## src/rtl/cabac_ctx_init_pkg.sv

```systemverilog
// Shared constants and FSM encoding for the CABAC context-initialisation sequencer.
package cabac_ctx_init_pkg;

  localparam int CABAC_CTX_NUM = 64;
  localparam int CABAC_QP_MAX  = 51;
  localparam int CABAC_PRE_MIN = 1;
  localparam int CABAC_PRE_MAX = 126;

  typedef enum logic [1:0] {
    ST_IDLE  = 2'd0,
    ST_READ  = 2'd1,
    ST_DRAIN = 2'd2,
    ST_DONE  = 2'd3
  } ctx_state_e;

endpackage

```

## src/rtl/cabac_ctx_init_calc.sv

```systemverilog
// Combinational HEVC context-state derivation from one init word {m, n} and the slice QP.
module cabac_ctx_init_calc
  import cabac_ctx_init_pkg::*;
#(
  parameter int WORD_WIDTH = 16,
  parameter int CTX_WIDTH  = 7
) (
  input  logic [WORD_WIDTH-1:0] rom_word,
  input  logic [5:0]            qp,
  output logic [CTX_WIDTH-1:0]  ctx_word
);

  // Clamp the pre-state into the legal probability range before the MPS split.
  function automatic logic [6:0] sat_pre(input logic signed [14:0] v);
    if (v < 15'(CABAC_PRE_MIN))
      return 7'(CABAC_PRE_MIN);
    else if (v > 15'(CABAC_PRE_MAX))
      return 7'(CABAC_PRE_MAX);
    else
      return v[6:0];
  endfunction

  logic signed [7:0]  slope_m;
  logic signed [7:0]  offset_n;
  logic signed [13:0] prod;
  logic signed [13:0] sh;
  logic signed [14:0] sum;
  logic [6:0]         pre;
  logic               val_mps;
  logic [5:0]         p_state;

  assign slope_m  = $signed(rom_word[15:8]);
  assign offset_n = $signed(rom_word[7:0]);

  // QP is unsigned; zero-extend so the product keeps the sign of the slope.
  assign prod = $signed({{6{slope_m[7]}}, slope_m}) * $signed({8'b0, qp});
  assign sh   = prod >>> 4;
  assign sum  = $signed({sh[13], sh}) + $signed({{7{offset_n[7]}}, offset_n});
  assign pre  = sat_pre(sum);

  assign val_mps  = pre[6];
  assign p_state  = val_mps ? pre[5:0] : (6'd63 - pre[5:0]);
  assign ctx_word = {p_state, val_mps};

endmodule

```

## src/rtl/cabac_ctx_init.sv

```systemverilog
// Slice-start sequencer: streams the 64 context-init ROM words through the state
// calculator and writes one {pStateIdx, valMps} per cycle into context memory.
module cabac_ctx_init
  import cabac_ctx_init_pkg::*;
#(
  parameter int CTX_NUM    = 64,
  parameter int ADDR_WIDTH = 6,
  parameter int WORD_WIDTH = 16,
  parameter int CTX_WIDTH  = 7
) (
  input  logic                  clk,
  input  logic                  rst,
  input  logic                  start_i,
  input  logic [5:0]            slice_qp_i,
  output logic                  busy_o,
  output logic                  done_o,
  output logic                  rom_r_en_o,
  output logic [ADDR_WIDTH-1:0] rom_r_addr_o,
  input  logic [WORD_WIDTH-1:0] rom_r_data_i,
  output logic                  ctx_w_en_o,
  output logic [ADDR_WIDTH-1:0] ctx_w_addr_o,
  output logic [CTX_WIDTH-1:0]  ctx_w_data_o
);

  localparam logic [ADDR_WIDTH-1:0] LAST_ADDR = ADDR_WIDTH'(CTX_NUM - 1);

  ctx_state_e            state_q;
  ctx_state_e            state_d;
  logic [ADDR_WIDTH-1:0] rd_cnt;
  logic [5:0]            qp_r;
  logic                  last_rd;
  logic                  last_wr;

  logic                  vld_p0;
  logic [ADDR_WIDTH-1:0] addr_p0;
  logic                  vld_p1;
  logic [ADDR_WIDTH-1:0] addr_p1;
  logic [CTX_WIDTH-1:0]  data_p1;
  logic [CTX_WIDTH-1:0]  calc_word;

  assign last_rd = (rd_cnt == LAST_ADDR);
  assign last_wr = vld_p1 && (addr_p1 == LAST_ADDR);

  always_comb begin
    state_d = state_q;
    case (state_q)
      ST_IDLE:  if (start_i) state_d = ST_READ;
      ST_READ:  if (last_rd) state_d = ST_DRAIN;
      ST_DRAIN: if (last_wr) state_d = ST_DONE;
      ST_DONE:  state_d = ST_IDLE;
      default:  state_d = ST_IDLE;
    endcase
  end

  always_ff @(posedge clk) begin
    if (rst) begin
      state_q <= ST_IDLE;
      rd_cnt  <= '0;
    end else begin
      state_q <= state_d;
      rd_cnt  <= (state_q == ST_READ) ? rd_cnt + 1'b1 : '0;
    end
  end

  // QP is captured once per slice so later input changes cannot disturb a run.
  always_ff @(posedge clk) begin
    if (state_q == ST_IDLE && start_i)
      qp_r <= (slice_qp_i > 6'(CABAC_QP_MAX)) ? 6'(CABAC_QP_MAX) : slice_qp_i;
  end

  // Stage p0: ROM word for addr_p0 is presented this cycle.
  always_ff @(posedge clk) begin
    if (rst)
      vld_p0 <= 1'b0;
    else
      vld_p0 <= (state_q == ST_READ);
  end

  always_ff @(posedge clk) begin
    addr_p0 <= rd_cnt;
  end

  cabac_ctx_init_calc #(
    .WORD_WIDTH (WORD_WIDTH),
    .CTX_WIDTH  (CTX_WIDTH)
  ) u_calc (
    .rom_word (rom_r_data_i),
    .qp       (qp_r),
    .ctx_word (calc_word)
  );

  // Stage p1: registered context-memory write.
  always_ff @(posedge clk) begin
    if (rst) begin
      vld_p1  <= 1'b0;
      addr_p1 <= '0;
      data_p1 <= '0;
    end else begin
      vld_p1 <= vld_p0;
      if (vld_p0) begin
        addr_p1 <= addr_p0;
        data_p1 <= calc_word;
      end
    end
  end

  assign rom_r_en_o   = (state_q == ST_READ);
  assign rom_r_addr_o = rd_cnt;
  assign busy_o       = (state_q == ST_READ) || (state_q == ST_DRAIN);
  assign done_o       = (state_q == ST_DONE);
  assign ctx_w_en_o   = vld_p1;
  assign ctx_w_addr_o = addr_p1;
  assign ctx_w_data_o = data_p1;

endmodule

```

## config.mk

```make
export PLATFORM = asap7
export DESIGN_NAME = cabac_ctx_init
export DESIGN_NICKNAME = d
export VERILOG_FILES = /design/src/rtl/cabac_ctx_init_pkg.sv /design/src/rtl/cabac_ctx_init_calc.sv /design/src/rtl/cabac_ctx_init.sv
export SDC_FILE = /design/constraint.sdc
export NUM_CORES = 1
export LEC_CHECK = 0
export ABC_AREA = 1
export BUFFER_PORTS_ARGS = -buffer_cell BUFx2_ASAP7_75t_R
export CORE_ASPECT_RATIO = 0.6
export CORE_MARGIN = 2
export CORE_UTILIZATION = 54
export CORNER = TC
export DETAILED_ROUTE_END_ITERATION = 8
export GPL_TIMING_DRIVEN = 1
export PLACE_DENSITY = 0.76
export SLEW_MARGIN = 15
export SYNTH_ARGS = -nofsm -noshare
export SYNTH_HDL_FRONTEND = slang
export SYNTH_SLANG_ARGS = --single-unit
export TNS_END_PERCENT = 10
```

## constraint.sdc

```tcl
# times in ps, capacitances in fF
create_clock -name clk -period 941 [get_ports clk]
set_input_delay 141.15 -clock clk [delete_from_list [all_inputs] [get_ports clk]]
set_output_delay 141.15 -clock clk [all_outputs]
set_load 5 [all_outputs]
```

==> results.yml, run 1 <==
setup_path:
  highest_cell_delay_on_the_worst_timing_path_ps: 74
  ff2ff_path_depth: 27
  critical-path-top-cell-by-count: "FAx1_ASAP7_75t_R"
  timing.critical_path.required_ps: 985
  critPathLaunchType: "input port"
  worstPathMaxFanout: 5
  worst-path-stages: 29
  cp-end-kind: "flop"
  critPathArrivalTime_ps: 947
  worst-path-buf-inv: 9
  criticalPathCategory: "input port to flop"
  critPathTopFamily: "adder cells"
  crit_slowest_cell: "FAx1_ASAP7_75t_R"
yosys:
  ys_top_cells_by_count: "INVx1_ASAP7_75t_R (115), NOR2x1_ASAP7_75t_R (64), NAND2x1_ASAP7_75t_R (37), DFFHQNx1_ASAP7_75t_R (35), AOI21x1_ASAP7_75t_R (34)"
  synth-seq-area-share: 0.184
  syn_area_um2: 55.4
  synth.most_common_cell: "INVx1_ASAP7_75t_R"
  yosys_warnings: 1
  synth_fp_nets: 553
  synth-xor-area-share: 0.105
  synth_cells: 495
  synth_simple_gate_area_frac: 0.260
  postSynth.asyncResetShare: 0
  yosysTopAreaCellShare: 0.184
  synth-compound-area-share: 0.207
  synth_largest_area_cell: "DFFHQNx1_ASAP7_75t_R"
  synth.avg_cell_area_um2: 0.112
  synth_area_leaders: "DFFHQNx1_ASAP7_75t_R (18%), FAx1_ASAP7_75t_R (12%), NOR2x1_ASAP7_75t_R (10%)"
  synth.ff_latch_count: 35
  netlist-cell-type-count: 38
  dominant_register_cell_in_the_synthesized_netlist: "DFFHQNx1_ASAP7_75t_R"
  yosys.area_share.adder: 0.124
  synth_comb_area_leader: "simple AND/OR/NAND/NOR gates"
clocking:
  cts_buffer_depth: 2
  postCtsHoldBufs: 0
  tritoncts: "built"
  cts.sinks: 35
  worstSkewPairLatency_ps: 56
  path_clk_slew_ps: 24
  cts.htree.levels: 2
  numCtsBuffers: 5
  clk_root_buffer_cell: "BUFx4_ASAP7_75t_R"
pwr:
  power_frac_seq: 0.102
  share_of_power_burned_in_combinational_logic: 0.839
  p_total_mw: 0.530
  power.density_cell_area_mw_per_mm2: 8430
  net_sw_frac: 0.481
  clkPwrFrac: 0.060
  power.leakage_nw: 49.2
  power.internal_mw: 0.275
  net-switching-power_mw: 0.255
  vdd.ir_drop.worst_v: 0.00314
drt:
  wl_m3_um: 456
  antenna_left: 0
  detail_route.first_pass.iterations: 4
  drt-vias-per-instance: 6.20
  m2_length_um: 422
  detail_route.wirelength_um: 997
  detailed_route_drc_error_count: 0
  routed-via-count: 3825
  drt_iter0_drc: 67
  routedWlPerCell_um: 1.62
  m4_length_um: 89
sta:
  worst-slew-pin-transition_ps: 139
  maxClockFrequency_mhz: 1110
  slew_headroom: 0.566
  min_period_over_period: 0.960
  postLayoutSetupSlackWorst_ps: 37.8
  setup_viol_count_final: 0
  finalWorstPathRequiredPeriod_ps: 903
  fin_hold_ws_ps: 52.2
  timing.final.max_slew_violations: 0
  fin_worst_skew_ps: 3.66
  fin_tns_setup_ps: 0
  timing_hold_violations_final: 0
global_route:
  globalRouteOverflowTotal: 0
  vias_in_the_first_global_route: 3639
  wire_length_of_the_first_global_routing_pass_mm: 1.65
  grt_start_max_net_pins: 13
  globalRouteTotalUtil: 0.0619
finish:
  nNetsFinal: 618
  antenna_cells_inserted: 0
  fin_area_um2: 62.9
  syn2layout_area_growth_pct: 13.6
  n_fill_cell: 538
  fraction_of_layout_instances_using_a_drive_strength_above_1: 0.308
place:
  pre_cts_ws_ps: -40.7
  port_buffers: 47
  placed_area_um2: 60.6
  detailed_place_hpwl_um: 895
  gp_routability_congestion: 0.574
die:
  die_area_um2: 202
  die_w_um: 17.1
  start_util: 0.563
  floorplan.rows: 28
  die_h_um: 11.8
  design.core.area_um2: 98.4
  floorplan.io_pins: 48
hold_path:
  holdCritPathClass: "flop to flop"
  whs_path_depth: 1
status:
  status: "finished clean"
job:
  max-cap-violations: 0
## metrics by stage
stage / utilization / instances
5_1_grt: 0.639 / 617
2_1_floorplan: - / 495
3_3_place_gp: 0.616 / 601
3_5_place_dp: 0.616 / 601
4_1_cts: 0.625 / 609
6_report: 0.639 / 617
## metal layers
layer | part of all wire | GRT usage
M2 | 0.42 | 0.154
M3 | 0.46 | 0.117
M4 | 0.089 | 0.0177
M5 | 0.029 | 0.0115
M6 | 0 | 0
M7 | 0 | 0
## flip-flops by register name (all words and copies together), names as in the netlist
signal	cells
rom_r_addr_o	6
state_q	2
addr_p0	6
vld_p0	1
ctx_w_addr_o	6
ctx_w_en_o	1
ctx_w_data_o	7
qp_r	6
## power groups by stage
stage / logic (mW) / clock network, mW / registers, mW
2_1_floorplan: 0.390 / 0 / 0.0516
3_3_place_gp: 0.438 / 0 / 0.0555
3_5_place_dp: 0.445 / 0 / 0.0556
4_1_cts: 0.445 / 0.0317 / 0.0537
5_1_grt: 0.468 / 0.0330 / 0.0542
6_report: 0.445 / 0.0316 / 0.0538
## layout by cell type, fill, tap and decap left out, drive strengths merged, types with 7 or more instances in the layout
| cell | count |
|---|---|
| OA21 | 17 |
| AND3 | 15 |
| XOR2 | 29 |
| AOI21 | 34 |
| NOR2 | 66 |
| INV | 122 |
| OAI21 | 25 |
| FA | 33 |
| AND2 | 14 |
| NAND3 | 7 |
| AO21 | 22 |
| BUF | 77 |
| XNOR2 | 7 |
| DFFHQN | 35 |
| NAND2 | 38 |
## cell type report
class | count | area (um2) | share of cell area
Multi-Input combinational cell | 327 | 38.7 | 0.615
Sequential cell | 35 | 10.3 | 0.163
Timing Repair Buffer | 71 | 5.85 | 0.0930
Inverter | 120 | 5.55 | 0.0883
Tap cell | 56 | 1.63 | 0.0260
Clock buffer | 6 | 0.714 | 0.0114
Clock inverter | 2 | 0.175 | 0.00278
## kinds of logic after synthesis
group / count (synthesis)
buffers and inverters: 133
AND/OR/NAND/NOR: 152
adder cells (fa/ha/maj): 34
flip-flops: 35
AO/OA/AOI/OAI: 105
XOR/XNOR: 36
## final timing paths
| kind | startpoint | end | slack (ps) |
|---|---|---|---|
| worst min-delay path | rom_r_addr_o[5] | addr_p0[5] | 52 |
| worst min register to register | rom_r_addr_o[5] | addr_p0[5] | 52 |
| worst max-delay path | rom_r_data_i[12] | ctx_w_data_o[4] | 38 |
| worst max register to register | qp_r[1] | ctx_w_data_o[4] | 42 |
## repair_timing
action                                  in CTS  in global routing
endpoints found under the setup margin       0                  7
setup buffers                                0                  8
gates resized for setup                      0                 29
No activity file was read; power rests on OpenSTA's default activity.
==> inputs of run 2 (changes only) <==
--- a/config.mk
+++ b/config.mk
@@ -6,14 +6,14 @@
 export NUM_CORES = 1
 export LEC_CHECK = 0
 export ABC_AREA = 1
-export BUFFER_PORTS_ARGS = -buffer_cell BUFx2_ASAP7_75t_R
+export BUFFER_PORTS_ARGS = -buffer_cell BUFx3_ASAP7_75t_R
 export CORE_ASPECT_RATIO = 0.6
 export CORE_MARGIN = 2
-export CORE_UTILIZATION = 54
+export CORE_UTILIZATION = 65
 export CORNER = TC
 export DETAILED_ROUTE_END_ITERATION = 8
 export GPL_TIMING_DRIVEN = 1
-export PLACE_DENSITY = 0.76
+export PLACE_DENSITY = 0.86
 export SLEW_MARGIN = 15
 export SYNTH_ARGS = -nofsm -noshare
 export SYNTH_HDL_FRONTEND = slang
==> constraint.sdc (replaced) <==
# times in ps, capacitances in fF
create_clock -name clk -period 1150 [get_ports clk]
set_input_delay 172.5 -clock clk [delete_from_list [all_inputs] [get_ports clk]]
set_output_delay 172.5 -clock clk [all_outputs]
set_load 5 [all_outputs]
==> run 2 against run 1 <==
Effect of this change: setup slack gained 130 ps; register-to-register slack improved by 170 ps; utilization increased by 12 points; power shrank 23%; hold slack got worse by 2.9 ps.
==> results.yml, run 2 (synthesis results as in run 1) <==
clocking:
  cts.htree.levels: 2
  post_cts_setup_buffer_count: 0
  cts_buffer_depth: 2
  tritoncts: "built"
  resized_gates_after_cts: 0
  clk_root_buffer_cell: "BUFx4_ASAP7_75t_R"
  cts.sinks: 35
  path_clk_slew_ps: 24
  numCtsBuffers: 5
  worstSkewPairLatency_ps: 57
  postCtsHoldBufs: 0
drt:
  routedWlPerCell_um: 1.61
  drt-vias-per-instance: 6.45
  drt_iter0_drc: 83
  detail_route.first_pass.iterations: 4
  antenna_left: 0
  detail_route.wirelength_um: 944
  routed-via-count: 3784
  detailed_route_drc_error_count: 0
sta:
  worst-slew-pin-transition_ps: 139
  maxClockFrequency_mhz: 1020
  timing_hold_violations_final: 0
  min_period_over_period: 0.856
  setup_viol_count_final: 0
  finalWorstPathRequiredPeriod_ps: 985
  fin_tns_setup_ps: 0
  grt_setup_unrepaired: "false"
  slew_headroom: 0.565
  timing.final.max_slew_violations: 0
  fin_hold_ws_ps: 49.3
  fin_worst_skew_ps: 3.80
setup_path:
  critPathLaunchType: "input port"
  crit_slowest_cell: "FAx1_ASAP7_75t_R"
  worstPathMaxFanout: 5
  worst-path-buf-inv: 7
  critPathArrivalTime_ps: 1028
  criticalPathCategory: "input port to flop"
  critPathTopFamily: "adder cells"
  timing.critical_path.required_ps: 1194
  reg2reg_setup_slack_ps: 207
  cp-end-kind: "flop"
  highest_cell_delay_on_the_worst_timing_path_ps: 71
  critical-path-top-cell-by-count: "FAx1_ASAP7_75t_R"
finish:
  nNetsFinal: 594
  mostFrequentLayoutCell: "INVx1_ASAP7_75t_R"
  fraction_of_layout_instances_using_a_drive_strength_above_1: 0.255
  antenna_cells_inserted: 0
  postLayoutCoreUtil: 0.759
  n_fill_cell: 420
  max_reg_flops: 7
  syn2layout_area_growth_pct: 9.40
  fin_area_um2: 60.6
  most-common-layout-cells: "INVx1_ASAP7_75t_R (115), NOR2x1_ASAP7_75t_R (64), BUFx3_ASAP7_75t_R (47), NAND2x1_ASAP7_75t_R (37), DFFHQNx1_ASAP7_75t_R (35)"
die:
  die_w_um: 15.9
  design.core.area_um2: 79.8
  start_util: 0.694
  die_h_um: 11.1
  floorplan.rows: 25
  die_area_um2: 177
  floorplan.io_pins: 48
global_route:
  wire_length_of_the_first_global_routing_pass_mm: 1.64
  vias_in_the_first_global_route: 3663
  grt_start_max_net_pins: 13
  globalRouteOverflowTotal: 0
  globalRouteTotalUtil: 0.0693
pwr:
  power.density_cell_area_mw_per_mm2: 6730
  vdd.ir_drop.worst_v: 0.00289
  p_total_mw: 0.408
  power.leakage_nw: 47.3
place:
  placed_area_um2: 59.7
  detailed_place_hpwl_um: 852
  gp_routability_congestion: 0.565
  port_buffers: 47
hold_path:
  holdCritPathClass: "flop to flop"
job:
  max-cap-violations: 0
status:
  status: "finished clean"
run 2: worst paths after layout:
| path | startpoint | end | cells past startpoint |
|---|---|---|---|
| min | rom_r_addr_o[5] | addr_p0[5] | 1 |
| min reg2reg | rom_r_addr_o[5] | addr_p0[5] | 1 |
| max | rom_r_data_i[10] | ctx_w_data_o[2] | 29 |
| max reg2reg | qp_r[1] | ctx_w_data_o[2] | 27 |
run 2: routing by layer:
metal | routed length (um) | share of wire | vias to the layer above | track usage
M1 | - | - | 1518 | -
M4 | 123 | 0.13 | 30 | 0.0311
M5 | 27 | 0.029 | 0 | 0.0140
M6 | 0 | 0 | 0 | 0
M7 | 0 | 0 | - | 0
M3 | 416 | 0.44 | 207 | 0.124
M2 | 377 | 0.40 | 2029 | 0.169
run 2: through the flow:
step | setup slack (ps) | instances
after floorplan | 177 | 495
after global placement | 123 | 579
after detailed placement | 101 | 579
after CTS | 165 | 587
after global routing | 126 | 587
final | 165 | 587
run 2: cell type report:
type	count	area, um2	share of cell area
Tap cell	50	1.46	0.0241
Sequential cell	35	10.2	0.168
Timing Repair Buffer	47	4.11	0.0679
Clock inverter	2	0.175	0.00289
Inverter	120	5.38	0.0888
Multi-Input combinational cell	327	38.5	0.636
Clock buffer	6	0.714	0.0118
run 2: worst reg2reg max path, stage by stage (launching register included):
cell,delay [ps]
DFFHQNx1_ASAP7_75t_R,99
NOR2x1_ASAP7_75t_R,38
FAx1_ASAP7_75t_R,68
XNOR2x2_ASAP7_75t_R,50
XOR2x2_ASAP7_75t_R,38
FAx1_ASAP7_75t_R,61
INVx1_ASAP7_75t_R,17
OA21x2_ASAP7_75t_R,25
FAx1_ASAP7_75t_R,24
INVx1_ASAP7_75t_R,23
FAx1_ASAP7_75t_R,71
FAx1_ASAP7_75t_R,38
INVx1_ASAP7_75t_R,20
FAx1_ASAP7_75t_R,45
FAx1_ASAP7_75t_R,32
INVx1_ASAP7_75t_R,23
NAND2x1_ASAP7_75t_R,14
AOI21x1_ASAP7_75t_R,16
AND2x2_ASAP7_75t_R,24
NOR2x1_ASAP7_75t_R,9
OA21x2_ASAP7_75t_R,27
FAx1_ASAP7_75t_R,47
NOR2x1_ASAP7_75t_R,24
INVx1_ASAP7_75t_R,14
AOI21x1_ASAP7_75t_R,19
AOI21x1_ASAP7_75t_R,22
AND2x4_ASAP7_75t_R,29
AOI21x1_ASAP7_75t_R,14
run 2: power breakdown:
part,internal [mW],switching [mW]
Combinational,0.153,0.186
Clock,0.0124,0.0133
Sequential,0.0394,0.00442
Total,0.204,0.204
==> inputs of run 3 (changes only) <==
--- a/config.mk
+++ b/config.mk
@@ -7,9 +7,9 @@
 export LEC_CHECK = 0
 export ABC_AREA = 1
 export BUFFER_PORTS_ARGS = -buffer_cell BUFx3_ASAP7_75t_R
-export CORE_ASPECT_RATIO = 0.6
+export CORE_ASPECT_RATIO = 1.5
 export CORE_MARGIN = 2
-export CORE_UTILIZATION = 65
+export CORE_UTILIZATION = 66
 export CORNER = TC
 export DETAILED_ROUTE_END_ITERATION = 8
 export GPL_TIMING_DRIVEN = 1
@@ -17,5 +17,7 @@
 export SLEW_MARGIN = 15
 export SYNTH_ARGS = -nofsm -noshare
 export SYNTH_HDL_FRONTEND = slang
+export SYNTH_HIERARCHICAL = 1
+export SYNTH_MINIMUM_KEEP_SIZE = 0
 export SYNTH_SLANG_ARGS = --single-unit
 export TNS_END_PERCENT = 10
==> run 3 against run 2 <==
Effect of this change: setup slack worse by 54 ps; clock skew about the same; synthesized cell count grew 17%; non-clock buffer count is 1 higher; via count rose by 12%; design area rose by 16%; highest routed layer unchanged; first-iteration DRC count down 13%; largest cell class unchanged.
==> results.yml, run 3 <==
clocking:
  cts.sinks: 35
  postCtsHoldBufs: 0
  tritoncts: "built"
  clk_root_buffer_cell: "BUFx4_ASAP7_75t_R"
  resized_gates_after_cts: 0
  cts.htree.levels: 2
  worstSkewPairLatency_ps: 57
  post_cts_setup_buffer_count: 0
  path_clk_slew_ps: 25
  cts_buffer_depth: 2
  numCtsBuffers: 5
finish:
  antenna_cells_inserted: 0
  nNetsFinal: 672
  fraction_of_layout_instances_using_a_drive_strength_above_1: 0.298
  mostFrequentLayoutCell: "INVx1_ASAP7_75t_R"
  n_fill_cell: 536
  most-common-layout-cells: "INVx1_ASAP7_75t_R (118), NOR2x1_ASAP7_75t_R (58), NAND2x1_ASAP7_75t_R (56), BUFx3_ASAP7_75t_R (48), AND2x2_ASAP7_75t_R (45)"
  syn2layout_area_growth_pct: 9.14
  max_reg_flops: 7
yosys:
  synth.most_common_cell: "INVx1_ASAP7_75t_R"
  synth_area_leaders: "DFFHQNx1_ASAP7_75t_R (16%), FAx1_ASAP7_75t_R (9.8%), INVx1_ASAP7_75t_R (8.0%)"
  synth.ff_latch_count: 35
  postSynth.asyncResetShare: 0
  synth.avg_cell_area_um2: 0.112
  synth-seq-area-share: 0.158
  synth_cells: 578
  synth_fp_nets: 634
  syn_area_um2: 64.6
  dominant_register_cell_in_the_synthesized_netlist: "DFFHQNx1_ASAP7_75t_R"
  yosys_warnings: 33
  ys_top_cells_by_count: "INVx1_ASAP7_75t_R (118), NOR2x1_ASAP7_75t_R (58), NAND2x1_ASAP7_75t_R (56), AND2x2_ASAP7_75t_R (45), AOI21x1_ASAP7_75t_R (37)"
  yosysTopAreaCellShare: 0.158
  synth_largest_area_cell: "DFFHQNx1_ASAP7_75t_R"
  netlist-cell-type-count: 37
global_route:
  vias_in_the_first_global_route: 4370
  globalRouteTotalUtil: 0.0674
  wire_length_of_the_first_global_routing_pass_mm: 1.85
  grt_start_max_net_pins: 28
  globalRouteOverflowTotal: 0
sta:
  worst-slew-pin-transition_ps: 218
  maxClockFrequency_mhz: 962
  finalWorstPathRequiredPeriod_ps: 1039
  slew_headroom: 0.320
  fin_tns_setup_ps: 0
  min_period_over_period: 0.904
  fin_worst_skew_ps: 3.77
  timing.final.max_slew_violations: 0
  timing_hold_violations_final: 0
  setup_viol_count_final: 0
  grt_setup_unrepaired: "false"
setup_path:
  critPathTopFamily: "adder cells"
  critPathArrivalTime_ps: 1081
  critical-path-top-cell-by-count: "FAx1_ASAP7_75t_R"
  crit_slowest_cell: "FAx1_ASAP7_75t_R"
  critPathLaunchType: "input port"
  worst-path-buf-inv: 7
  timing.critical_path.required_ps: 1192
  cp-end-kind: "flop"
  highest_cell_delay_on_the_worst_timing_path_ps: 69
  criticalPathCategory: "input port to flop"
  worstPathMaxFanout: 7
  reg2reg_setup_slack_ps: 131
die:
  die_h_um: 16.1
  die_w_um: 12.1
  design.core.area_um2: 94.9
  start_util: 0.681
  floorplan.io_pins: 48
  floorplan.rows: 44
  die_area_um2: 195
drt:
  detail_route.first_pass.iterations: 4
  antenna_left: 0
  drt-vias-per-instance: 6.00
  routed-via-count: 4227
  detailed_route_drc_error_count: 0
  drt_iter0_drc: 72
  detail_route.wirelength_mm: 1.03
  routedWlPerCell_um: 1.46
job:
  max-cap-violations: 0
place:
  detailed_place_hpwl_um: 941
  gp_routability_congestion: 0.579
  port_buffers: 47
hold_path:
  holdCritPathClass: "flop to flop"
status:
  status: "finished clean"
-- run 3: stage by stage --
stage / cell area, um2 / hold WS (ps) / cells / worst slack (ps) / util
floorplan: 64.6 / 52.0 / 578 / 114 / -
global placement: 69.6 / 53.7 / 697 / 78.0 / 0.734
detailed placement: 69.6 / 54.0 / 697 / 44.1 / 0.734
CTS: 70.5 / 54.3 / 705 / 108 / 0.743
global route: 70.5 / 56.1 / 705 / 62.3 / 0.743
finish: 70.5 / 54.0 / 705 / 111 / 0.743
-- run 3: path summary, 6_finish.rpt --
kind,end,from,cells after the start
min,qp_r[0],qp_r[0],1
max reg2reg,ctx_w_data_o[2],qp_r[2],29
min reg2reg,qp_r[0],qp_r[0],1
max,ctx_w_data_o[2],rom_r_data_i[9],29
-- run 3: cells by family (layout without fill, tap and decap cells) --
group,count (synthesis),in the layout,share of synthesized area
XOR/XNOR,32,32,0.0796
buffers and inverters,146,185,0.118
AND/OR/NAND/NOR,216,216,0.338
AO/OA/AOI/OAI,118,118,0.208
adder cells (fa/ha/maj),31,31,0.0979
flip-flops,35,35,0.158
-- run 3: final cells by class --
type / count / area (um2) / share of cell area
clock buffer: 6 / 0.714 / 0.0101
multi-input combinational: 397 / 46.8 / 0.663
timing repair buffer: 48 / 4.20 / 0.0595
tap: 88 / 2.57 / 0.0364
sequential: 35 / 10.2 / 0.145
inverter: 129 / 5.90 / 0.0837
clock inverter: 2 / 0.175 / 0.00248
-- run 3: metal layers --
layer	vias to the layer above	part of all wire	wire, um	track usage
M1	1787	-	-	-
M2	2277	0.32	332	0.122
M3	139	0.60	620	0.169
M4	24	0.056	58	0.0179
M5	0	0.017	17	0.0104
M6	0	0	0	0
M7	-	0	0	0
Power of run 3 is left out: the tool's default activity adds up to more than one toggle a clock period on the data nets, which glitch-free logic cannot reach.
